<file path="src/rtl/fxp_neuron_sequencer_if.sv">
// Bundle of the layer-controller, buffer-read and result-handshake signals of
// the neuron sequencer. The slave side is the sequencer; master is controller+buffers.
interface fxp_neuron_sequencer_if #(
  parameter int ADDR_W = 10,
  parameter int LEN_W  = 9
);
  logic              start;
  logic [LEN_W-1:0]  len;
  logic [ADDR_W-1:0] w_base;
  logic [ADDR_W-1:0] x_base;
  logic [15:0]       bias;
  logic              relu_en;
  logic              mem_rd_en;
  logic [ADDR_W-1:0] w_addr;
  logic [ADDR_W-1:0] x_addr;
  logic [15:0]       w_data;
  logic [15:0]       x_data;
  logic              busy;
  logic              out_valid;
  logic              out_ready;
  logic [15:0]       out_data;

  modport master (
    output start, len, w_base, x_base, bias, relu_en, w_data, x_data, out_ready,
    input  mem_rd_en, w_addr, x_addr, busy, out_valid, out_data
  );

  modport slave (
    input  start, len, w_base, x_base, bias, relu_en, w_data, x_data, out_ready,
    output mem_rd_en, w_addr, x_addr, busy, out_valid, out_data
  );
endinterface

</file>
<file path="src/rtl/fxp_neuron_sequencer.sv">
// Single-neuron Q8.8 dot product on one shared MAC: read -> product -> accumulate,
// then bias, floor, saturate, optional ReLU, and a valid/ready result handshake.
module fxp_neuron_sequencer #(
  parameter int ADDR_W = 10,
  parameter int LEN_W  = 9,
  parameter int ACC_W  = 42
) (
  input  logic                     clk,
  input  logic                     rst,
  fxp_neuron_sequencer_if.slave    bus
);

  localparam int STAGES = 1;
  localparam logic signed [ACC_W-1:0] SAT_MAX = ACC_W'(32767);
  localparam logic signed [ACC_W-1:0] SAT_MIN = ~SAT_MAX;

  typedef enum logic [2:0] {IDLE, FETCH, DRAIN, FINAL, OUT} state_t;

  state_t                   state, state_nxt;
  logic [LEN_W-1:0]         len_q, idx;
  logic [ADDR_W-1:0]        w_ptr, x_ptr;
  logic signed [15:0]       bias_q;
  logic                     relu_q;
  logic [STAGES:0]          vld_pipe;
  logic signed [31:0]       w_ext, x_ext, prod_q;
  logic signed [ACC_W-1:0]  acc, t_sum, r_shift;
  logic [15:0]              r_fin, out_q;
  logic                     accept, last_rd, rd_en;

  // vld_pipe[0]: read data present on w_data/x_data; vld_pipe[1]: prod_q valid
  assign w_ext   = {{16{bus.w_data[15]}}, bus.w_data};
  assign x_ext   = {{16{bus.x_data[15]}}, bus.x_data};
  assign last_rd = (idx == len_q - LEN_W'(1));
  assign rd_en   = (state == FETCH);

  always_ff @(posedge clk) begin
    if (rst) state <= IDLE;
    else     state <= state_nxt;
  end

  always_comb begin
    state_nxt = state;
    accept    = 1'b0;
    case (state)
      IDLE:  if (bus.start) begin
               accept    = 1'b1;
               state_nxt = (bus.len != '0) ? FETCH : FINAL;
             end
      FETCH: if (last_rd) state_nxt = DRAIN;
      // leave once the accumulate stage takes the final product this edge
      DRAIN: if (vld_pipe[1] && !vld_pipe[0]) state_nxt = FINAL;
      FINAL: state_nxt = OUT;
      OUT:   if (bus.out_ready) state_nxt = IDLE;
      default: state_nxt = IDLE;
    endcase
  end

  always_ff @(posedge clk) begin
    if (rst) begin
      len_q    <= '0;
      idx      <= '0;
      w_ptr    <= '0;
      x_ptr    <= '0;
      bias_q   <= '0;
      relu_q   <= 1'b0;
      vld_pipe <= '0;
      prod_q   <= '0;
      acc      <= '0;
      out_q    <= '0;
    end else begin
      vld_pipe <= {vld_pipe[STAGES-1:0], rd_en};
      if (vld_pipe[0]) prod_q <= w_ext * x_ext;
      if (accept) begin
        len_q  <= bus.len;
        bias_q <= bus.bias;
        relu_q <= bus.relu_en;
        w_ptr  <= bus.w_base;
        x_ptr  <= bus.x_base;
        idx    <= '0;
        acc    <= '0;
      end else begin
        if (rd_en) begin
          idx   <= idx + LEN_W'(1);
          w_ptr <= w_ptr + ADDR_W'(1);
          x_ptr <= x_ptr + ADDR_W'(1);
        end
        if (vld_pipe[1]) acc <= acc + {{(ACC_W-32){prod_q[31]}}, prod_q};
      end
      if (state == FINAL) out_q <= r_fin;
    end
  end

  // Bias aligned to Q16.16, arithmetic shift back to Q8.8 floors toward -inf
  always_comb begin
    t_sum   = acc + {{(ACC_W-24){bias_q[15]}}, bias_q, 8'h00};
    r_shift = t_sum >>> 8;
    if (r_shift > SAT_MAX)      r_fin = 16'h7FFF;
    else if (r_shift < SAT_MIN) r_fin = 16'h8000;
    else                        r_fin = r_shift[15:0];
    if (relu_q && r_fin[15]) r_fin = 16'h0000;
  end

  assign bus.mem_rd_en = rd_en;
  assign bus.w_addr    = w_ptr;
  assign bus.x_addr    = x_ptr;
  assign bus.busy      = (state != IDLE);
  assign bus.out_valid = (state == OUT);
  assign bus.out_data  = out_q;

endmodule
</file>
<file path="src/flat_wrapper.sv">
// flat-port wrapper written by rule: the top's interface ports become plain ports
module fxp_neuron_sequencer_flat 
#(
  parameter int ADDR_W = 10,
  parameter int LEN_W  = 9,
  parameter int ACC_W  = 42
)
  (clk, rst, bus_start, bus_len, bus_w_base, bus_x_base, bus_bias, bus_relu_en, bus_w_data, bus_x_data, bus_out_ready, bus_mem_rd_en, bus_w_addr, bus_x_addr, bus_busy, bus_out_valid, bus_out_data);
  fxp_neuron_sequencer_if #(.ADDR_W(ADDR_W), .LEN_W(LEN_W)) bus_i ();
  input  logic clk;
  input  logic rst;
  input wire logic [$bits(bus_i.start)-1:0] bus_start;
  input wire logic [$bits(bus_i.len)-1:0] bus_len;
  input wire logic [$bits(bus_i.w_base)-1:0] bus_w_base;
  input wire logic [$bits(bus_i.x_base)-1:0] bus_x_base;
  input wire logic [$bits(bus_i.bias)-1:0] bus_bias;
  input wire logic [$bits(bus_i.relu_en)-1:0] bus_relu_en;
  input wire logic [$bits(bus_i.w_data)-1:0] bus_w_data;
  input wire logic [$bits(bus_i.x_data)-1:0] bus_x_data;
  input wire logic [$bits(bus_i.out_ready)-1:0] bus_out_ready;
  output wire logic [$bits(bus_i.mem_rd_en)-1:0] bus_mem_rd_en;
  output wire logic [$bits(bus_i.w_addr)-1:0] bus_w_addr;
  output wire logic [$bits(bus_i.x_addr)-1:0] bus_x_addr;
  output wire logic [$bits(bus_i.busy)-1:0] bus_busy;
  output wire logic [$bits(bus_i.out_valid)-1:0] bus_out_valid;
  output wire logic [$bits(bus_i.out_data)-1:0] bus_out_data;
  assign bus_i.start = bus_start;
  assign bus_i.len = bus_len;
  assign bus_i.w_base = bus_w_base;
  assign bus_i.x_base = bus_x_base;
  assign bus_i.bias = bus_bias;
  assign bus_i.relu_en = bus_relu_en;
  assign bus_i.w_data = bus_w_data;
  assign bus_i.x_data = bus_x_data;
  assign bus_i.out_ready = bus_out_ready;
  assign bus_mem_rd_en = bus_i.mem_rd_en;
  assign bus_w_addr = bus_i.w_addr;
  assign bus_x_addr = bus_i.x_addr;
  assign bus_busy = bus_i.busy;
  assign bus_out_valid = bus_i.out_valid;
  assign bus_out_data = bus_i.out_data;
  fxp_neuron_sequencer #(.ADDR_W(ADDR_W), .LEN_W(LEN_W), .ACC_W(ACC_W)) u_core (.clk(clk), .rst(rst), .bus(bus_i));
endmodule
</file>
<file path="config.mk">
export PLATFORM = ihp-sg13g2
export DESIGN_NAME = fxp_neuron_sequencer_flat
export DESIGN_NICKNAME = d
export VERILOG_FILES = /design/src/rtl/fxp_neuron_sequencer_if.sv /design/src/rtl/fxp_neuron_sequencer.sv /design/src/flat_wrapper.sv
export SDC_FILE = /design/constraint.sdc
export NUM_CORES = 1
export LEC_CHECK = 0
export ABC_AREA = 0
export BUFFER_PORTS_ARGS = -buffer_cell sg13g2_buf_2
export CAP_MARGIN = 20
export CORE_ASPECT_RATIO = 1.75
export CORE_MARGIN = 20
export CORE_UTILIZATION = 47
export DETAILED_ROUTE_END_ITERATION = 8
export GPL_TIMING_DRIVEN = 0
export MAX_ROUTING_LAYER = Metal4
export SKIP_LAST_GASP = 1
export SYNTH_ARGS = -nofsm -noshare
export SYNTH_HDL_FRONTEND = slang
export SYNTH_SLANG_ARGS = --single-unit
</file>
<file path="constraint.sdc">
create_clock -name clk -period 6.95 [get_ports clk]
set_clock_uncertainty 0.15 [all_clocks]
set_input_delay 0.695 -clock clk [delete_from_list [all_inputs] [get_ports clk]]
set_output_delay 0.695 -clock clk [all_outputs]
set_load 0.02 [all_outputs]
</file>
Word level (Yosys, flattened, before mapping):

Cells that the tools add are included.
W data, S select, Z words.

* register bits: 150
* bits of input ports: 82
* output and inout port bits: 39
* logic and storage cells: 53

* add/sub/neg operators: 6
* multipliers: 1
* $lt $le $gt $ge: 2
* eq/ne operators: 9
* mux-type cells: 15
* reduce and logical (&&, ||, !) cells: 9

Operators by type and width (number)
* $add A42 B42 Y42: 2
* $mux W16: 3
* $mux W10: 4
* $gt A34 B16 Y1 const B: 1
* $lt A34 B16 Y1 const B: 1
* $mul A16 B16 Y32: 1
* $add A10 B1 Y10 const B: 2
* $pmux W3 S5: 1
* $mux W3: 4
* $add A9 B1 Y9 const B: 1
* $eq A9 B9 Y1: 1
* $reduce_bool A9 Y1: 1
* $sub A9 B1 Y9 const B: 1
* $eq A3 B2 Y1 const B: 2
* $ne A2 B1 Y1 const B: 2
* $ne A2 B2 Y1 const B: 2
* $reduce_and A4 Y1: 1
* $eq A3 B1 Y1 const B: 1
* $eq A3 B3 Y1 const B: 1
* $logic_not A3 Y1: 1
* $reduce_bool A3 Y1: 1
* $logic_and A1 B1 Y1: 2
* $mux W1: 2
* $mux W2: 1
* 3 further kinds: 3

Logic depth before layout (Yosys ltp):

Gate-level depths: netlist (run 1).

* depth in word-level cells: 6
* gate-level depth with buffers: 38
* depth with buffers taken out: 30

Worst setup path before layout (run 1):

Ideal clock, no wire load.

* path kind: input port to flip-flop
* start: input bus_x_data[1]
* end: register u_core.prod_q[29]
* arrival: 4396 ps
* required time: 6676 ps
* slack: 2280 ps
* stages on the path: 34
* buffers on the path: 5
* cells stage by stage: buf_4 > buf_8 > buf_8 > nand2_2 > xor2_1 > xnor2_1 > xor2_1 > xnor2_1 > xnor2_1 > nand4_1 > a221oi_1 > nor2_1 > nor2_2 > buf_8 > xnor2_1 > xnor2_1 > nand2_2 > o21ai_1 > a21oi_1 > o21ai_1 > a21o_1 > a221oi_1 > o21ai_1 > a21oi_2 > o21ai_1 > a21oi_2 > o21ai_1 > buf_4 > a21oi_2 > o21ai_1 > a21o_2 > and3_1 > o21ai_1 > a21oi_2

* cells in the longest elaborated chain, start to end: 1

RTL lines
* from (decl): line flat_wrapper.sv:19 `input wire logic [$bits(bus_i.x_data)-1:0] bus_x_data;`
* $mul A16 B16 Y32: line fxp_neuron_sequencer.sv:72 `if (vld_pipe[0]) prod_q <= w_ext * x_ext;`
* to (signal assigned): line fxp_neuron_sequencer.sv:72
* to (decl): line fxp_neuron_sequencer.sv:25 `logic signed [31:0] w_ext, x_ext, prod_q;`

Every way passes these cells.
A chain may end at the register's enable or synchronous reset.

Final worst setup path (run 1):

* start: input bus_w_data[5]
* end: register u_core.prod_q[30]

* cells in the longest elaborated chain, start to end: 1

RTL lines
* from (decl): line flat_wrapper.sv:18 `input wire logic [$bits(bus_i.w_data)-1:0] bus_w_data;`
* $mul A16 B16 Y32: line fxp_neuron_sequencer.sv:72

Every way passes these cells.

==> results.cfg, run 1 <==
[floorplan]
start_util = 0.475
io_pins = 121
die_h_um = 433
die_w_um = 264
rows = 103
core_area_um2 = 87300
die_area_um2 = 114000
nWellTaps = 0

[pwr]
seqPwrFrac = 0.153
switchingPower_uw = 3750
powerDensity_nw_per_um2 = 178
leakage_uw = 2.72
netSwitchingFraction = 0.452
p_int_uw = 4550
peakVddDrop_mv = 16.4
comb_power_share = 0.679
finalPower_uw = 8300
pwr-share-clk = 0.168

[clock_tree]
cts.clk_slew.worst_paths_ps = 20
cts_setup_buffers = 0
clock_path_buffers = 3
cts_sinks = 150
numCtsBuffers = 49
htree_levels = 5
tritoncts = done
root_buffer = buf_16
clock_latency_ps = 300
holdBufCountCts = 0
cts_resized = 0

[route]
wl_metal4_mm = 11.7
via_per_inst = 6.05
drc = 0
wl_metal2_mm = 56.0
drt_iter0_drc = 1840
finalWirelength_mm = 100
first_pass_iters = 5
ant_nets = 0
via_count = 24200
dr_wl_metal3_mm = 32.6
wire_per_inst_um = 25.0

[worst_setup_path]
critical_path_required_ps = 6960
cp-endpoint = u_core.prod_q[30]
reg2reg_slack_ps = 1850
cp_slowest_cell = buf_1
crit_path_end_kind = flop
path_max_fanout = 8
rr_startpoint = u_core.acc[8]
ff2ff_path_depth = 38
worstSetupPathType = primary input to flop
crit_start = bus_w_data[5]
start_kind = primary input
crit_path_max_incr_delay_ps = 270
cp.arrival_ps = 6040
r2r-end = u_core.bus.out_data[14]

[flow_run]
max-cap-violations = 0

[global_route]
grt_pass1_wl_mm = 151
grt_max_degree = 17
gr-total-overflow = 0
antenna_found_initial = 0
grt_pass1_vias = 22100
grt.total_usage = 0.156

[synthesis]
seq_area_frac_synth = 0.177
yosysTopAreaCell = dfrbpq_1
netlist_area_um2 = 41400
synth.area.top_cells = dfrbpq_1, xnor2_1, nand2_1
synth_common_cells = nand2_1, xnor2_1, nor2_1
netlist_instances = 3561
yosysTopAreaCellShare = 0.177
yosysWarnings = 1
ys_seq_elements = 150
synth_ff_type = dfrbpq_1
syn_avg_cell_area_um2 = 11.6
synthMostInstantiatedCell = nand2_1
ys_types = 37

[sta]
finalCritPeriodShare = 0.868
drv_fanout = 1
fin_crit_ps = 6030
fin_setup_tns_ps = 0
max_freq_ghz = 0.166
setup_viol = 0
final.setup.worst_slack_ps = 916
rsz0062_at_grt = false
relSlewSlack = 0.793
fin_hold_ws_ps = 154
worst_slew_pin_slew_ps = 518
slew_viol_final = 0
hold_viol = 0

[status]
violations = fanout limit
status = finished, violations left

[min_path]
hold_class = flop to flop
hp-start = u_core.len_q[8]

[layout]
n_antenna_cell = 0
drive_gt1_frac = 0.0671
fin_nets = 4083
fillers = 5397
area_delta_synth_final_pct = 12.7
final_cells = 4009

[place]
pre_cts_ws_ps = 608
dp.cells = 3950
globalplace.congestion = 0.596
dp_hpwl_mm = 85.8
io_buffer_count = 90
## placed cells by master (no fill, tap or decap), drive strengths merged, types with 29 or more instances in the layout
| cell type | Yosys | layout |
|---|---|---|
| a221oi | 29 | 29 |
| nor2 | 390 | 390 |
| xor2 | 212 | 212 |
| dfrbpq | 150 | 150 |
| inv | 95 | 105 |
| a22oi | 48 | 48 |
| nand2b | 70 | 70 |
| a21oi | 245 | 245 |
| nor2b | 81 | 81 |
| xnor2 | 496 | 496 |
| a21o | 81 | 81 |
| nor3 | 67 | 67 |
| nand4 | 54 | 54 |
| buf | 346 | 635 |
| nand3 | 70 | 70 |
| nand2 | 554 | 554 |
| or2 | 78 | 78 |
| o21ai | 312 | 312 |
| and2 | 100 | 100 |
| tiehi | 1 | 150 |
## per-stage QoR
stage                     utilization  cell area [µm²]
after floorplan                     -            42500
after global placement          0.496            43300
after detailed placement        0.509            44400
after CTS                       0.535            46700
after global routing            0.535            46700
final                           0.535            46700
## sequential cells by signal, indices dropped and copies added (netlist names)
signal and cells:
u_core.vld_pipe 2, u_core.len_q 9, u_core.idx 9, u_core.acc 42
u_core.prod_q 32, u_core.bus.w_addr 10, u_core.bus.out_data 16, u_core.relu_q 1
u_core.state 3, u_core.bias_q 16, u_core.bus.x_addr 10
## area by class of cell
type / count / area (µm²) / share of cell area
multi-input cells: 2969 / 30200 / 0.648
flip-flops and latches: 150 / 7350 / 0.157
plain buffers: 346 / 3300 / 0.0707
clock buffers: 49 / 2220 / 0.0476
repair buffers: 240 / 1910 / 0.0408
tie cells: 150 / 1090 / 0.0233
inverters: 95 / 517 / 0.0111
clock inverters: 10 / 54.4 / 0.00117
## power groups by stage
stage	combinational (µW)	clock (µW)	sequential, µW
after floorplan	4340	0	1280
after global placement	5560	0	1270
after detailed placement	5650	0	1270
after CTS	5670	1410	1270
after global routing	6280	1450	1270
final	5640	1400	1270
## worst min path at each step
stage / depth (start not counted) / to
2_1_floorplan: 2 / u_core.len_q[7]
3_3_place_gp: 2 / u_core.len_q[7]
3_5_place_dp: 2 / u_core.len_q[8]
4_1_cts: 2 / u_core.len_q[8]
5_1_grt: 1 / u_core.bus.out_data[6]
6_report: 2 / u_core.len_q[8]
## cells by family after synthesis
kind of cell	share of synthesized area
AOI/OAI and AO/OA	0.170
DFF	0.177
buffers and inverters	0.0922
xor gates and xnor gates	0.248
and+or+nand+nor	0.301
other	0.000175
muxes	0.0105
## per-layer routing
layer / track usage / share of wire / vias to the layer above
Metal2: 0.326 / 0.56 / 10800
Metal3: 0.131 / 0.33 / 1002
Metal5: - / 0 / -
Metal1: - / - / 12400
Metal4: 0.0167 / 0.12 / 0
## critical path, delay by kind of cell
family                    cells  cell delay (ps)
AOI/OAI and AO/OA            10             1210
muxes                         1              130
buffers and inverters         9             1510
xor gates and xnor gates     10             1740
and+or+nand+nor               7              720
Note: power is estimated with default switching activity, not from simulation.
==> inputs of run 2 (changes only) <==
==> constraint.sdc (replaced) <==
create_clock -name clk -period 6.95 [get_ports clk]
set_clock_uncertainty 0.15 [all_clocks]
set_input_delay 2.085 -clock clk [delete_from_list [all_inputs] [get_ports clk]]
set_output_delay 2.085 -clock clk [all_outputs]
set_load 0.02 [all_outputs]
==> run 2 against run 1 <==
Effect of this change: the run still ends with fanout limit unresolved; register-to-register slack hardly changed; routed wire length is 0.95% higher; critical path depth is 2 higher; cell area is 2.3% higher; core utilization is 1.2 points higher; fmax is 9.2% lower; clock power hardly changed; setup slack worse by 610 ps; largest cell class unchanged.
==> results.cfg, run 2 (synthesis gave the netlist of run 1 again) <==
[route]
wl_metal2_mm = 56.3
ant_nets = 0
wl_metal4_mm = 12.3
finalWirelength_mm = 101
via_count = 24600
dr_wl_metal3_mm = 32.8
wire_per_inst_um = 24.8
first_pass_iters = 5
via_per_inst = 6.01
drt_iter0_drc = 1899
drc = 0

[pwr]
leakage_uw = 2.67
powerDensity_nw_per_um2 = 184
peakVddDrop_mv = 13.8

[sta]
finalCritPeriodShare = 0.956
fin_setup_tns_ps = 0
setup_viol = 0
slew_viol_final = 0
max_freq_ghz = 0.150
worst_slew_pin_slew_ps = 518
relSlewSlack = 0.793
hold_viol = 0
fin_crit_ps = 6640
fin_hold_ws_ps = 154
drv_fanout = 1

[layout]
largest_register_ffs = 42
regMostFlops = u_core.acc
area_delta_synth_final_pct = 15.3
design_area_um2 = 47800
n_antenna_cell = 0
drive_gt1_frac = 0.0921
final_common_cell = nand2_1
final_cell_mix = nand2_1, xnor2_1, buf_1
fillers = 5368
fin_nets = 4158
largest_registers = u_core.acc x42, u_core.prod_q x32

[worst_setup_path]
ff2ff_path_depth = 38
crit_top_cell = o21ai_1
cp_top_family = compound AO/OA/AOI/OAI gates
cp.arrival_ps = 6660
start_kind = primary input
path_max_fanout = 8
crit_path_end_kind = flop
crit_start = bus_x_data[1]
cp_slowest_cell = xor2_1
critical_path_required_ps = 6960
reg2reg_slack_ps = 1850
crit_path_max_incr_delay_ps = 200
timing.critical_path.buf_inv = 10
worstSetupPathType = primary input to flop
r2r-end = u_core.bus.out_data[14]
rr_startpoint = u_core.acc[8]

[clock_tree]
holdBufCountCts = 0
cts_sinks = 150
clock_path_buffers = 3
htree_levels = 5
tritoncts = done
cts.clk_slew.worst_paths_ps = 20
clock_latency_ps = 300
numCtsBuffers = 49
root_buffer = buf_16

[flow_run]
max-cap-violations = 0

[global_route]
gr-total-overflow = 0
grt_max_degree = 17
grt.total_usage = 0.156
grt_pass1_vias = 22200
antenna_found_initial = 0
grt_pass1_wl_mm = 151

[floorplan]
die_area_um2 = 114000
rows = 103
die_h_um = 433
start_util = 0.475
core_area_um2 = 87300
nWellTaps = 0
io_pins = 121
die_w_um = 264

[place]
place_area_um2 = 44400
dp_hpwl_mm = 85.8
io_buffer_count = 90
globalplace.congestion = 0.596

[min_path]
hold_class = flop to flop
hp-start = u_core.len_q[8]
hold_depth = 2
hold_end = u_core.len_q[8]

[status]
status = finished, violations left
violations = fanout limit
-- run 2: changes by cell type in the layout (fill, tap and decap cells not counted), moves of 4 or more --
cell	change
buf_2	+47
nand2_1	-9
a21oi_1	-4
nor2_2	+4
buf_1	-11
nand2_2	+9
nor2_1	-4
buf_4	+31
buf_8	+8
a21oi_2	+4
-- run 2: layout make-up --
type | instances | area (µm²) | share of cell area
flip-flops and latches | 150 | 7350 | 0.154
repair buffers | 316 | 2820 | 0.0591
plain buffers | 345 | 3370 | 0.0705
inverters | 95 | 517 | 0.0108
tie cells | 150 | 1090 | 0.0228
clock inverters | 10 | 54.4 | 0.00114
multi-input cells | 2969 | 30300 | 0.635
clock buffers | 49 | 2220 | 0.0465
-- run 2: worst max-delay path by stage --
stage	end	slack, ps	cells past startpoint
finish	u_core.prod_q[29]	310	39
global route	u_core.prod_q[30]	-30	36
CTS	u_core.prod_q[29]	10	33
detailed placement	u_core.prod_q[29]	-780	36
global placement	u_core.prod_q[29]	-270	34
floorplan	u_core.prod_q[29]	890	34
-- run 2: report_power, final --
group          switching [µW]  internal [µW]
combinational            3490           2620
clock                     373           1020
sequential               18.7           1250
-- run 2: per-stage QoR --
step	cells	power (µW)	util	setup slack, ps
after floorplan	3710	5610	-	890
after global placement	3800	6840	0.496	-267
after detailed placement	3950	6930	0.509	-782
after CTS	4027	8510	0.537	13.8
after global routing	4084	9500	0.547	-29.3
final	4084	8780	0.547	305
-- run 2: routing by layer --
metal	vias up	track usage	share of wire
Metal5	-	-	0
Metal4	0	0.0167	0.12
Metal3	1067	0.131	0.32
Metal1	12600	-	-
Metal2	10900	0.327	0.56
-- run 2: what timing repair did --
item	4_1_cts	5_1_grt
pin swaps	13	71
setup buffers	18	58
resized for setup	18	103
endpoints found under the setup margin	8	6
-- run 2: worst min-delay path: cells and delay by family, from the launching register on --
kind             cells  cell delay (ps)
flip-flops           1              180
AND/OR/NAND/NOR      1               40
AO/OA/AOI/OAI        1               50
